## config.mk

```make
export PLATFORM = ihp-sg13g2
export DESIGN_NAME = alu_seq
export DESIGN_NICKNAME = d
export VERILOG_FILES = /design/src/rtl/alu_seq.sv
export SDC_FILE = /design/constraint.sdc
export NUM_CORES = 1
export LEC_CHECK = 0
export BUFFER_PORTS_ARGS = -buffer_cell sg13g2_buf_2
export CAP_MARGIN = 20
export CORE_ASPECT_RATIO = 1.1
export CORE_MARGIN = 22
export CORE_UTILIZATION = 41
export CTS_BUF_LIST = sg13g2_buf_8
export DETAILED_ROUTE_END_ITERATION = 16
export PLACE_DENSITY = 0.7
export SLEW_MARGIN = 20
export SYNTH_ARGS = -nofsm -noshare
export SYNTH_HDL_FRONTEND = slang
export SYNTH_SLANG_ARGS = --single-unit
```

## constraint.sdc

```tcl
create_clock -name clk -period 2.5 [get_ports clk]
set_input_delay 0.375 -clock clk [delete_from_list [all_inputs] [get_ports clk]]
set_output_delay 0.375 -clock clk [all_outputs]
set_load 0.005 [all_outputs]
```

## src/rtl/alu_seq.sv

```systemverilog
// Registered ALU with valid/ready handshakes on both sides, iterative one-bit-per-cycle
// shifts, and a full flag set (carry, zero, negative, overflow, illegal opcode).
module alu_seq #(
  parameter int unsigned DATA_W  = 8,
  parameter int unsigned OP_W    = 6,
  parameter int unsigned SHAMT_W = $clog2(DATA_W)
) (
  input  logic              clk,
  input  logic              rst_n,
  input  logic              in_valid,
  output logic              in_ready,
  input  logic [DATA_W-1:0] a,
  input  logic [DATA_W-1:0] b,
  input  logic [OP_W-1:0]   op,
  output logic              out_valid,
  input  logic              out_ready,
  output logic [DATA_W-1:0] rdo,
  output logic              carry,
  output logic              zero,
  output logic              neg,
  output logic              ovf,
  output logic              illegal
);

  localparam int unsigned MSB = DATA_W - 1;

  localparam logic [OP_W-1:0] OP_ADD = OP_W'(6'b100000);
  localparam logic [OP_W-1:0] OP_SUB = OP_W'(6'b100010);
  localparam logic [OP_W-1:0] OP_AND = OP_W'(6'b100100);
  localparam logic [OP_W-1:0] OP_OR  = OP_W'(6'b100101);
  localparam logic [OP_W-1:0] OP_XOR = OP_W'(6'b100110);
  localparam logic [OP_W-1:0] OP_NOR = OP_W'(6'b100111);
  localparam logic [OP_W-1:0] OP_SRL = OP_W'(6'b000010);
  localparam logic [OP_W-1:0] OP_SRA = OP_W'(6'b000011);
  localparam logic [OP_W-1:0] OP_SLL = OP_W'(6'b000000);

  // Shift kind is the low two opcode bits: 00 SLL, 10 SRL, 11 SRA
  localparam logic [1:0] SK_SLL = 2'b00;
  localparam logic [1:0] SK_SRL = 2'b10;

  typedef enum logic [1:0] {IDLE, SHIFT, DONE} state_t;

  state_t               state;
  logic [DATA_W-1:0]    work;
  logic [SHAMT_W-1:0]   cnt;
  logic [1:0]           kind;

  logic [DATA_W:0]      sum_c;
  logic [DATA_W:0]      diff_c;
  logic [DATA_W-1:0]    res_c;
  logic                 cy_c;
  logic                 ov_c;
  logic                 ill_c;
  logic                 is_shift_c;
  logic [SHAMT_W-1:0]   shamt_c;
  logic [DATA_W-1:0]    step_w_c;
  logic                 step_cy_c;

  // Single-cycle result for everything that does not need the shifter
  always_comb begin
    sum_c      = {1'b0, a} + {1'b0, b};
    diff_c     = {1'b0, a} - {1'b0, b};
    shamt_c    = b[SHAMT_W-1:0];
    res_c      = '0;
    cy_c       = 1'b0;
    ov_c       = 1'b0;
    ill_c      = 1'b0;
    is_shift_c = 1'b0;
    case (op)
      OP_ADD: begin
        res_c = sum_c[DATA_W-1:0];
        cy_c  = sum_c[DATA_W];
        ov_c  = (a[MSB] == b[MSB]) & (res_c[MSB] != a[MSB]);
      end
      OP_SUB: begin
        res_c = diff_c[DATA_W-1:0];
        cy_c  = diff_c[DATA_W];
        ov_c  = (a[MSB] != b[MSB]) & (res_c[MSB] != a[MSB]);
      end
      OP_AND: res_c = a & b;
      OP_OR:  res_c = a | b;
      OP_XOR: res_c = a ^ b;
      OP_NOR: res_c = ~(a | b);
      OP_SRL, OP_SRA, OP_SLL: begin
        is_shift_c = 1'b1;
        res_c      = a;
      end
      default: ill_c = 1'b1;
    endcase
  end

  // One-bit shift step of the working register
  always_comb begin
    step_w_c  = {work[MSB], work[DATA_W-1:1]};
    step_cy_c = work[0];
    if (kind == SK_SLL) begin
      step_w_c  = {work[DATA_W-2:0], 1'b0};
      step_cy_c = work[MSB];
    end else if (kind == SK_SRL) begin
      step_w_c  = {1'b0, work[DATA_W-1:1]};
    end
  end

  always_ff @(posedge clk) begin
    if (!rst_n) begin
      state     <= IDLE;
      in_ready  <= 1'b1;
      out_valid <= 1'b0;
      rdo       <= '0;
      carry     <= 1'b0;
      zero      <= 1'b0;
      neg       <= 1'b0;
      ovf       <= 1'b0;
      illegal   <= 1'b0;
      work      <= '0;
      cnt       <= '0;
      kind      <= '0;
    end else begin
      case (state)
        IDLE: begin
          if (in_valid) begin
            in_ready <= 1'b0;
            if (is_shift_c && (shamt_c != '0)) begin
              work  <= a;
              cnt   <= shamt_c;
              kind  <= op[1:0];
              state <= SHIFT;
            end else begin
              rdo       <= res_c;
              carry     <= cy_c;
              zero      <= (res_c == '0);
              neg       <= res_c[MSB];
              ovf       <= ov_c;
              illegal   <= ill_c;
              out_valid <= 1'b1;
              state     <= DONE;
            end
          end
        end
        SHIFT: begin
          work <= step_w_c;
          cnt  <= cnt - SHAMT_W'(1);
          if (cnt == SHAMT_W'(1)) begin
            rdo       <= step_w_c;
            carry     <= step_cy_c;
            zero      <= (step_w_c == '0);
            neg       <= step_w_c[MSB];
            ovf       <= 1'b0;
            illegal   <= 1'b0;
            out_valid <= 1'b1;
            state     <= DONE;
          end
        end
        DONE: begin
          if (out_ready) begin
            out_valid <= 1'b0;
            in_ready  <= 1'b1;
            state     <= IDLE;
          end
        end
        default: state <= IDLE;
      endcase
    end
  end

endmodule

```

### Word level (Yosys, flattened, before mapping)

Index checks and enable logic that the tools add are counted.

* register bits after elaboration: 30
* input bits: 26
* output and inout port bits: 15
* word-level logic and storage cells: 110

* add/sub/neg operators: 3
* eq/ne operators: 21
* mux-type cells: 50
* bitwise operators: 6
* reductions and logical operators: 18

Operator list (count)
* $mux 8: 7
* $pmux 8 s7: 1
* $eq 6x6->1 const B: 6
* $pmux 8 s2: 2
* $mux 1: 23
* $logic_not 8->1: 2
* $pmux 1 s2: 8
* $eq 6x2->1 const B: 2
* $reduce_and 3->1: 4
* $ne 2x2->1 const B: 5
* $add 8x8->9: 1
* $reduce_or 9->1: 1
* $sub 8x8->9: 1
* $and 8x8->8: 1
* $mux 2: 4
* $not 8->8: 1
* $or 8x8->8: 1
* $xor 8x8->8: 1
* $logic_not 6->1: 1
* $mux 3: 2
* $pmux 2 s3: 1
* $pmux 3 s2: 1
* $reduce_bool 3->1: 2
* $reduce_and 5->1: 1
* 13 further kinds: 19

### Depth between registers and ports, before layout

Gate-level depths: netlist (run 1).

* depth after elaboration: 7
* mapped depth: 10
* depth with buffers taken out: 9

### Least setup slack after synthesis (run 1)

Ideal clock, no wire load.

* kind: input port to flip-flop
* from: input a[0]
* to: register zero
* library setup time: 0.118 ns
* arrival time: 1.645 ns
* required time: 2.382 ns
* slack: 0.738 ns
* stages on the path: 10
* buffers on the path: 1
* path through: buf_16 -> nand2b_2 -> a21oi_2 -> o21ai_1 -> a221oi_1 -> o21ai_1 -> o21ai_1 -> xnor2_1 -> a221oi_1 -> a21o_1

* longest elaborated chain between the ends: 7
* elaborated cells on any way between the ends: 11
* classes of those cells: add/sub: 2; mux: 4; bitwise: 4; reduce/logical: 1

RTL lines
* from (decl): RTL line 12 `input logic [DATA_W-1:0] a,`
* branches (longest 2 deep; another with $sub 8x8->9)
* $pmux 8 s7 *: RTL line 69 `case (op)`
* $logic_not 8->1 *: RTL line 131 `zero <= (res_c == '0);`
* $mux 1 *: RTL line 123 `if (is_shift_c && (shamt_c != '0)) begin`
* $mux 1 *: RTL line 121 `if (in_valid) begin`
* $pmux 1 s2 *: RTL line 119 `case (state)`
* to (signal assigned): RTL line 131
* to (signal assigned): RTL line 146 `zero <= (step_w_c == '0);`
* to (decl): RTL line 19 `output logic zero,`

Mark *: on every way between the ends. The select of a mux whose other input is x is not followed.
A chain may end at the register's enable or synchronous reset.

### Worst setup path in the final report (run 1)

Same ends and word-level chain as after synthesis.

==> metrics.txt, run 1 <==
Place WS=302.4 ps; Crit. path cell count=11; detailed placement HPWL=8627 µm; Synth Instances=380; final core utilization=49.48%; Comb pwr share=15.3%; Max Slew Vio Count=0; # IOs=41; Max Fclk=492.8 MHz; Final Setup Violations=0; cts hold-fix bufs=0; Psw=0.2544 mW; R2R depth=9; CTS tree=done; Resized Gates After CTS=0; WL per Instance=22.49 µm; Chip Width=147 µm; Metal4 wire len=340 µm; Root Driver=buf_8; Remaining Overflow, GRT=0; Die ar.=0.02312 mm²; DR vias/cell=6.013; Core ar.=0.01126 mm²; pwr/cell area=223.8 mW/mm²; Crit Path Max Fanout=8; LEAKAGE=373.5 nW; Data arrival, critical path=2080 ps; clock tree sinks=29; largest net degree at the start of global routing=9; min-delay src=rdo[4]; Final Hold Vio Count=0; gpl congestion=0.4950; clock power share=32.3%; capturing point of the worst reg2reg path=zero; VDD IR-drop max=0.003408 V; Worst Setup SP=a[0]; antenna violations before repair=0; top_reg_cell synth=dfrbpq_1; worst setup path category=in2reg; CTS Buf Count=9; syn avg cell area=12.59 µm²; fin worst setup slack=470.7 ps; Crit. End Element=flip-flop; max-fanout violation count=0; Switching Share=20.40%; height of the die=157.3 µm; slowest cell delay on critical path=230 ps; first-pass GRT wire length=17160 µm; Startpoint Class=input pin; post-route minimum period=2029 ps; Global Route Usage Sum=6.463%; Slew @ Worst Pin=404.3 ps; Post-DRT Antenna Nets=0; sequential fraction of the synthesis area=29.69%; critical path cell sequence=buf_2 -> buf_1 -> nand3_1 -> a221oi_1 -> o21ai_1 -> a21oi_2 -> o21ai_1 -> a22oi_1 -> xnor2_1 -> a221oi_1 -> a21o_1; clk buf depth=2; Final Cycle Share=81.17%; Slew HR=83.88%; H-tree depth=3; internal power=0.9924 mW; family with the most delay on the worst path=compound AO/OA/AOI/OAI gates; # rows=29; Area Growth Syn to Fin=16.46%; WL final=10500 µm; Reg2Reg Setup Slack=900 ps; RSZ-0062 raised after global routing=no; total setup buffers inserted after CTS=0; R2R Path Start=state[0]; drt drc=0; routed via count=2808; PortBufs=40; Ant. Diodes=0; Final nets=492; Worst Hold Class=reg2reg; Post-Syn Area=0.004785 mm²; wire length on Metal2=6123 µm; clk slew on worst S/H paths=20 ps; share of cells above drive strength 1=12.21%; outcome=finished, final reports clean; Critical Path End=zero; later-pin clock latency in the skew report=170 ps; Seq cells post-synth=29; initial cell density of the core=42.49%; WP data required=2550 ps; Final Skew=2.252 ps; DR WL Metal3=4038 µm; Syn. warnings=1; initial drt markers=209; DR pass1 iterations=5; max-cap viol count=0; vias in the first global route=2760; setup TNS=0 ps; number of buffers and inverters on the critical path=2; Flop pwr share=52.4%; Critical-path top delay cell=a221oi_1; Tapcells=0; Synth cell types=34
## metal layers
| layer | track usage, % | part of all wire [%] | vias up |
|---|---|---|---|
| Metal5 | 0 | 0 | - |
| Metal2 | 18.95 | 58 | 1254 |
| Metal3 | 8.355 | 38 | 64 |
| Metal1 | - | - | 1490 |
| Metal4 | 0 | 3.2 | 0 |
## cells in the mapped netlist, types with 6 or more instances
| library cell | number | area [µm²] |
|---|---|---|
| a21oi_1 | 48 | 435.5 |
| a221oi_1 | 15 | 217.7 |
| a22oi_1 | 6 | 65.09 |
| and2_1 | 11 | 99.79 |
| buf_1 | 17 | 123.4 |
| dfrbpq_1 | 29 | 1421 |
| inv_1 | 15 | 81.65 |
| mux2_1 | 9 | 163.3 |
| nand2_1 | 41 | 297.6 |
| nand2b_1 | 16 | 145.2 |
| nand3_1 | 11 | 99.79 |
| nor2_1 | 44 | 319.3 |
| nor2b_1 | 15 | 136.1 |
| nor3_1 | 6 | 54.43 |
| o21ai_1 | 37 | 335.7 |
| or2_1 | 9 | 81.65 |
| xnor2_1 | 7 | 101.6 |
| xor2_1 | 8 | 116.1 |
## flip-flops by register name (all words and copies together) (netlist names)
register,flops
illegal,1
in_ready,1
out_valid,1
rdo,8
carry,1
state,2
ovf,1
kind,2
work,8
cnt,3
zero,1
## worst min path at each step
stage,to,slack (ps),depth (start not counted)
6_report,rdo[4],290,2
5_1_grt,rdo[4],330,2
3_5_place_dp,rdo[4],290,2
4_1_cts,rdo[4],290,2
2_1_floorplan,rdo[4],280,2
3_3_place_gp,rdo[4],280,2
## through the flow
stage               hold WS, ps  std cells  instance area [µm²]  total power, mW
global placement          282.4        455                 5343           0.8428
global route              326.4        467                 5572            1.300
detailed placement        286.0        455                 5343           0.8479
CTS                       293.7        467                 5572            1.255
floorplan                 279.1        408                 4988           0.7868
finish                    288.9        467                 5572            1.247
## final cells by class
cell class	count	area (µm²)
Tie cell	29	210.5
Clock inverter	3	16.33
Timing Repair Buffer	68	566.1
Clock buffer	9	212.3
Fill cell	713	5688
Multi-Input combinational cell	314	3065
Sequential cell	29	1421
Inverter	15	81.65
## worst reg2reg max path, delay by kind of cell, from the launching register on
kind / cells / stage delay (ps)
compound gates: 2 / 240
flops: 1 / 210
simple gates: 7 / 1040
## power by group through the flow
stage	registers [mW]	logic (mW)	clock network, mW
5_1_grt	0.654	0.212	0.434
2_1_floorplan	0.656	0.131	0
6_report	0.654	0.191	0.403
4_1_cts	0.654	0.190	0.411
3_5_place_dp	0.659	0.189	0
3_3_place_gp	0.659	0.184	0
## layout by cell type, fill, tap and decap left out, types with 15 or more instances in the layout
cell      instances
nor2b_1          15
a221oi_1         15
tiehi            29
nand2_1          41
dfrbpq_1         29
nor2_1           44
buf_1            28
buf_2            40
a21oi_1          48
nand2b_1         16
inv_1            18
o21ai_1          37
## cells by family after synthesis
| logic type | Yosys count | share of synthesized area, % |
|---|---|---|
| DFF | 29 | 29.69 |
| other | 1 | 0.1517 |
| xor gates and xnor gates | 15 | 4.551 |
| and+or+nand+nor | 177 | 32.12 |
| AOI/OAI and AO/OA | 113 | 23.96 |
| muxes | 9 | 3.413 |
| buffers and inverters | 36 | 6.106 |
(Power assumes the default switching activity.)
==> inputs of run 2 (changes only) <==
- ABC_AREA: unset -> 1
- clock period: 2.5 -> 2.05 ns (I/O delays scaled with it)
==> run 2 against run 1 <==
Sequential cell count unchanged. Worst hold slack improved by 6.4 ps. Critical path depth grew 5.
==> metrics.txt, run 2 <==
Slew @ Worst Pin=242.8 ps (-161.4 ps); max-fanout violation count=0 (unchanged); synth cell count leaders=60 x nand2_1, 51 x nor2_1, 44 x a21oi_1, 44 x inv_1, 38 x o21ai_1; H-tree depth=3 (unchanged); Place WS=323.4 ps (+20.97 ps); PortBufs=40 (unchanged); syn avg cell area=11.41 µm² (-9.4%); Final Setup Violations=0 (unchanged); Synth Instances=399 (+5.0%); vias in the first global route=2636 (-4.5%); top_reg_cell synth=dfrbpq_1; Syn. warnings=1 (unchanged); antenna violations before repair=0 (unchanged); Max Fclk=629.8 MHz; Seq cells post-synth=29 (unchanged); Final Instance Area=0.005407 mm² (-3.0%); number of buffers and inverters on the critical path=1 (-1); WL per Instance=21.42 µm (-4.8%); RSZ-0062 raised after global routing=no; # rows=29 (unchanged); Synth top area share=31.21% (+1.5 points); Worst Hold Class=reg2reg; initial drt markers=170 (-19%); LEAKAGE=369.8 nW (-0.99%); Startpoint Class=input pin; WP data required=2100 ps (-450 ps); Metal4 wire len=297 µm (-13%); later-pin clock latency in the skew report=170 ps (about the same); clk slew on worst S/H paths=30 ps (about the same); Core ar.=0.01100 mm² (-2.3%); sequential fraction of the synthesis area=31.21% (+1.5 points); fin worst setup slack=462.1 ps (-8.569 ps); Tapcells=0 (unchanged); cts hold-fix bufs=0 (unchanged); slowest cell delay on critical path=130 ps (-100 ps); hold slack=295.3 ps (+6.409 ps); Crit Path Max Fanout=6 (-2); Final Skew=4.220 ps (+1.968 ps); family with the most delay on the worst path=simple AND/OR/NAND/NOR gates; Resized Gates After CTS=0 (unchanged); commonest cells after routing, fill and taps aside=60 x nand2_1, 51 x nor2_1, 47 x inv_1; CTS tree=done; outcome=finished, final reports clean; max-cap viol count=0 (unchanged); pwr/cell area=372.8 mW/mm² (+67%); height of the die=154.5 µm (-1.8%); Area Growth Syn to Fin=18.77%; Post-Syn Area=0.004552 mm² (-4.9%); Final Hold Vio Count=0 (unchanged); Post-DRT Antenna Nets=0 (unchanged); Critical-path top delay cell=nor2_1; share of cells above drive strength 1=17.62% (+5.4 points); wire length on Metal2=5845 µm (-4.5%); DR WL Metal3=4309 µm (+6.7%); Synth area leaders=dfrbpq_1 31%, nand2_1 9.6%, a21oi_1 8.8%, nor2_1 8.1%, o21ai_1 7.6%; Synth cell types=29 (-15%); drt drc=0 (unchanged); Crit. End Element=flip-flop; critical path cell sequence=buf_2 -> nor2_1 -> o21ai_1 -> nand2_2 -> nand2_1 -> nand2_2 -> nand2_1 -> nand2_1 -> nand2_2 -> xnor2_1 -> a21oi_1 -> nand2_1 -> nor2_1 -> nor2b_1 -> nand2_2 -> a21oi_2; Final nets=513 (+4.3%); Die ar.=0.02232 mm² (-3.5%); largest net degree at the start of global routing=9 (unchanged); routed via count=2738 (-2.5%); gpl congestion=0.5121 (+3.5%); biggest area consumer among synthesized cells=dfrbpq_1; # IOs=41 (unchanged); count leader, synth=nand2_1; Global Route Usage Sum=6.476% (+0.014 points); DR vias/cell=5.611 (-6.7%); DR pass1 iterations=4 (-1); detailed placement HPWL=8795 µm (+1.9%); clock tree sinks=29 (unchanged); post-route minimum period=1588 ps; Final Cycle Share=77.46%; first-pass GRT wire length=16440 µm (-4.2%); clk buf depth=2 (unchanged); VDD IR-drop max=0.004473 V (+31%); Tot Pwr=2.016 mW (+62%); initial cell density of the core=41.40% (-1.1 points); CTS Buf Count=9 (unchanged); Data arrival, critical path=1630 ps (-450 ps); commonest non-fill, non-tap cell in the layout=nand2_1; dpl cell area=0.005178 mm² (-3.1%); WL final=10450 µm (-0.50%); Chip Width=144.5 µm (-1.7%); Remaining Overflow, GRT=0 (unchanged); total setup buffers inserted after CTS=0 (unchanged); worst setup path category=in2reg; Ant. Diodes=0 (unchanged); biggest regs=rdo (8), work (8), cnt (3); Max Slew Vio Count=0 (unchanged); Slew HR=90.31% (+6.4 points); Root Driver=buf_8; setup TNS=0 ps (unchanged)
run 2: cell count changes in the layout (fill, tap and decap cells not counted), moves of 10 or more:
cell,change
a221oi_1,-12
and2_1,-10
inv_1,+29
nand2_1,+19
nand2_2,+21
nand3_1,+19
run 2: layout make-up:
type                       count  area (µm²)
sequential                    29        1421
tie                           29       210.5
multi-input combinational    311        2778
clock buffer                   9       212.3
timing repair buffer          59       500.8
clock inverter                 3       16.33
inverter                      48       268.5
fill                         704        5590
run 2: metal layers:
layer	part of all wire, %	track usage, %
Metal2	56	17.20
Metal3	41	9.628
Metal4	2.8	0.1264
Metal5	0	0
run 2: through the flow:
stage / cells / utilization, %
floorplan: 427 / -
global placement: 476 / 47.09
detailed placement: 476 / 47.09
CTS: 488 / 49.17
global route: 488 / 49.17
finish: 488 / 49.17
run 2: cells by family after synthesis:
| family | Yosys count | share of synthesized area, % |
|---|---|---|
| DFF | 29 | 31.21 |
| xor gates and xnor gates | 4 | 1.276 |
| buffers and inverters | 58 | 7.613 |
| other | 1 | 0.1594 |
| and+or+nand+nor | 209 | 39.06 |
| AOI/OAI and AO/OA | 98 | 20.68 |
run 2: final timing paths:
kind / cells after the start / endpoint / slack (ps) / startpoint
worst max-delay path: 16 / zero / 460 / a[1]
worst min-delay path: 2 / in_ready / 300 / in_ready
worst max register to register: 11 / zero / 660 / state[0]
worst min register to register: 2 / in_ready / 300 / in_ready
run 2: tightest hold or removal path, stage by stage (launching register included):
cell and delay [ps]:
dfrbpq_1 170, o21ai_1 40, nand2_1 40
run 2: power by group:
group | total (mW) | internal (mW) | switching, mW
Combinational | 0.535 | 0.209 | 0.326
Sequential | 0.990 | 0.937 | 0.0529
Clock | 0.491 | 0.325 | 0.165
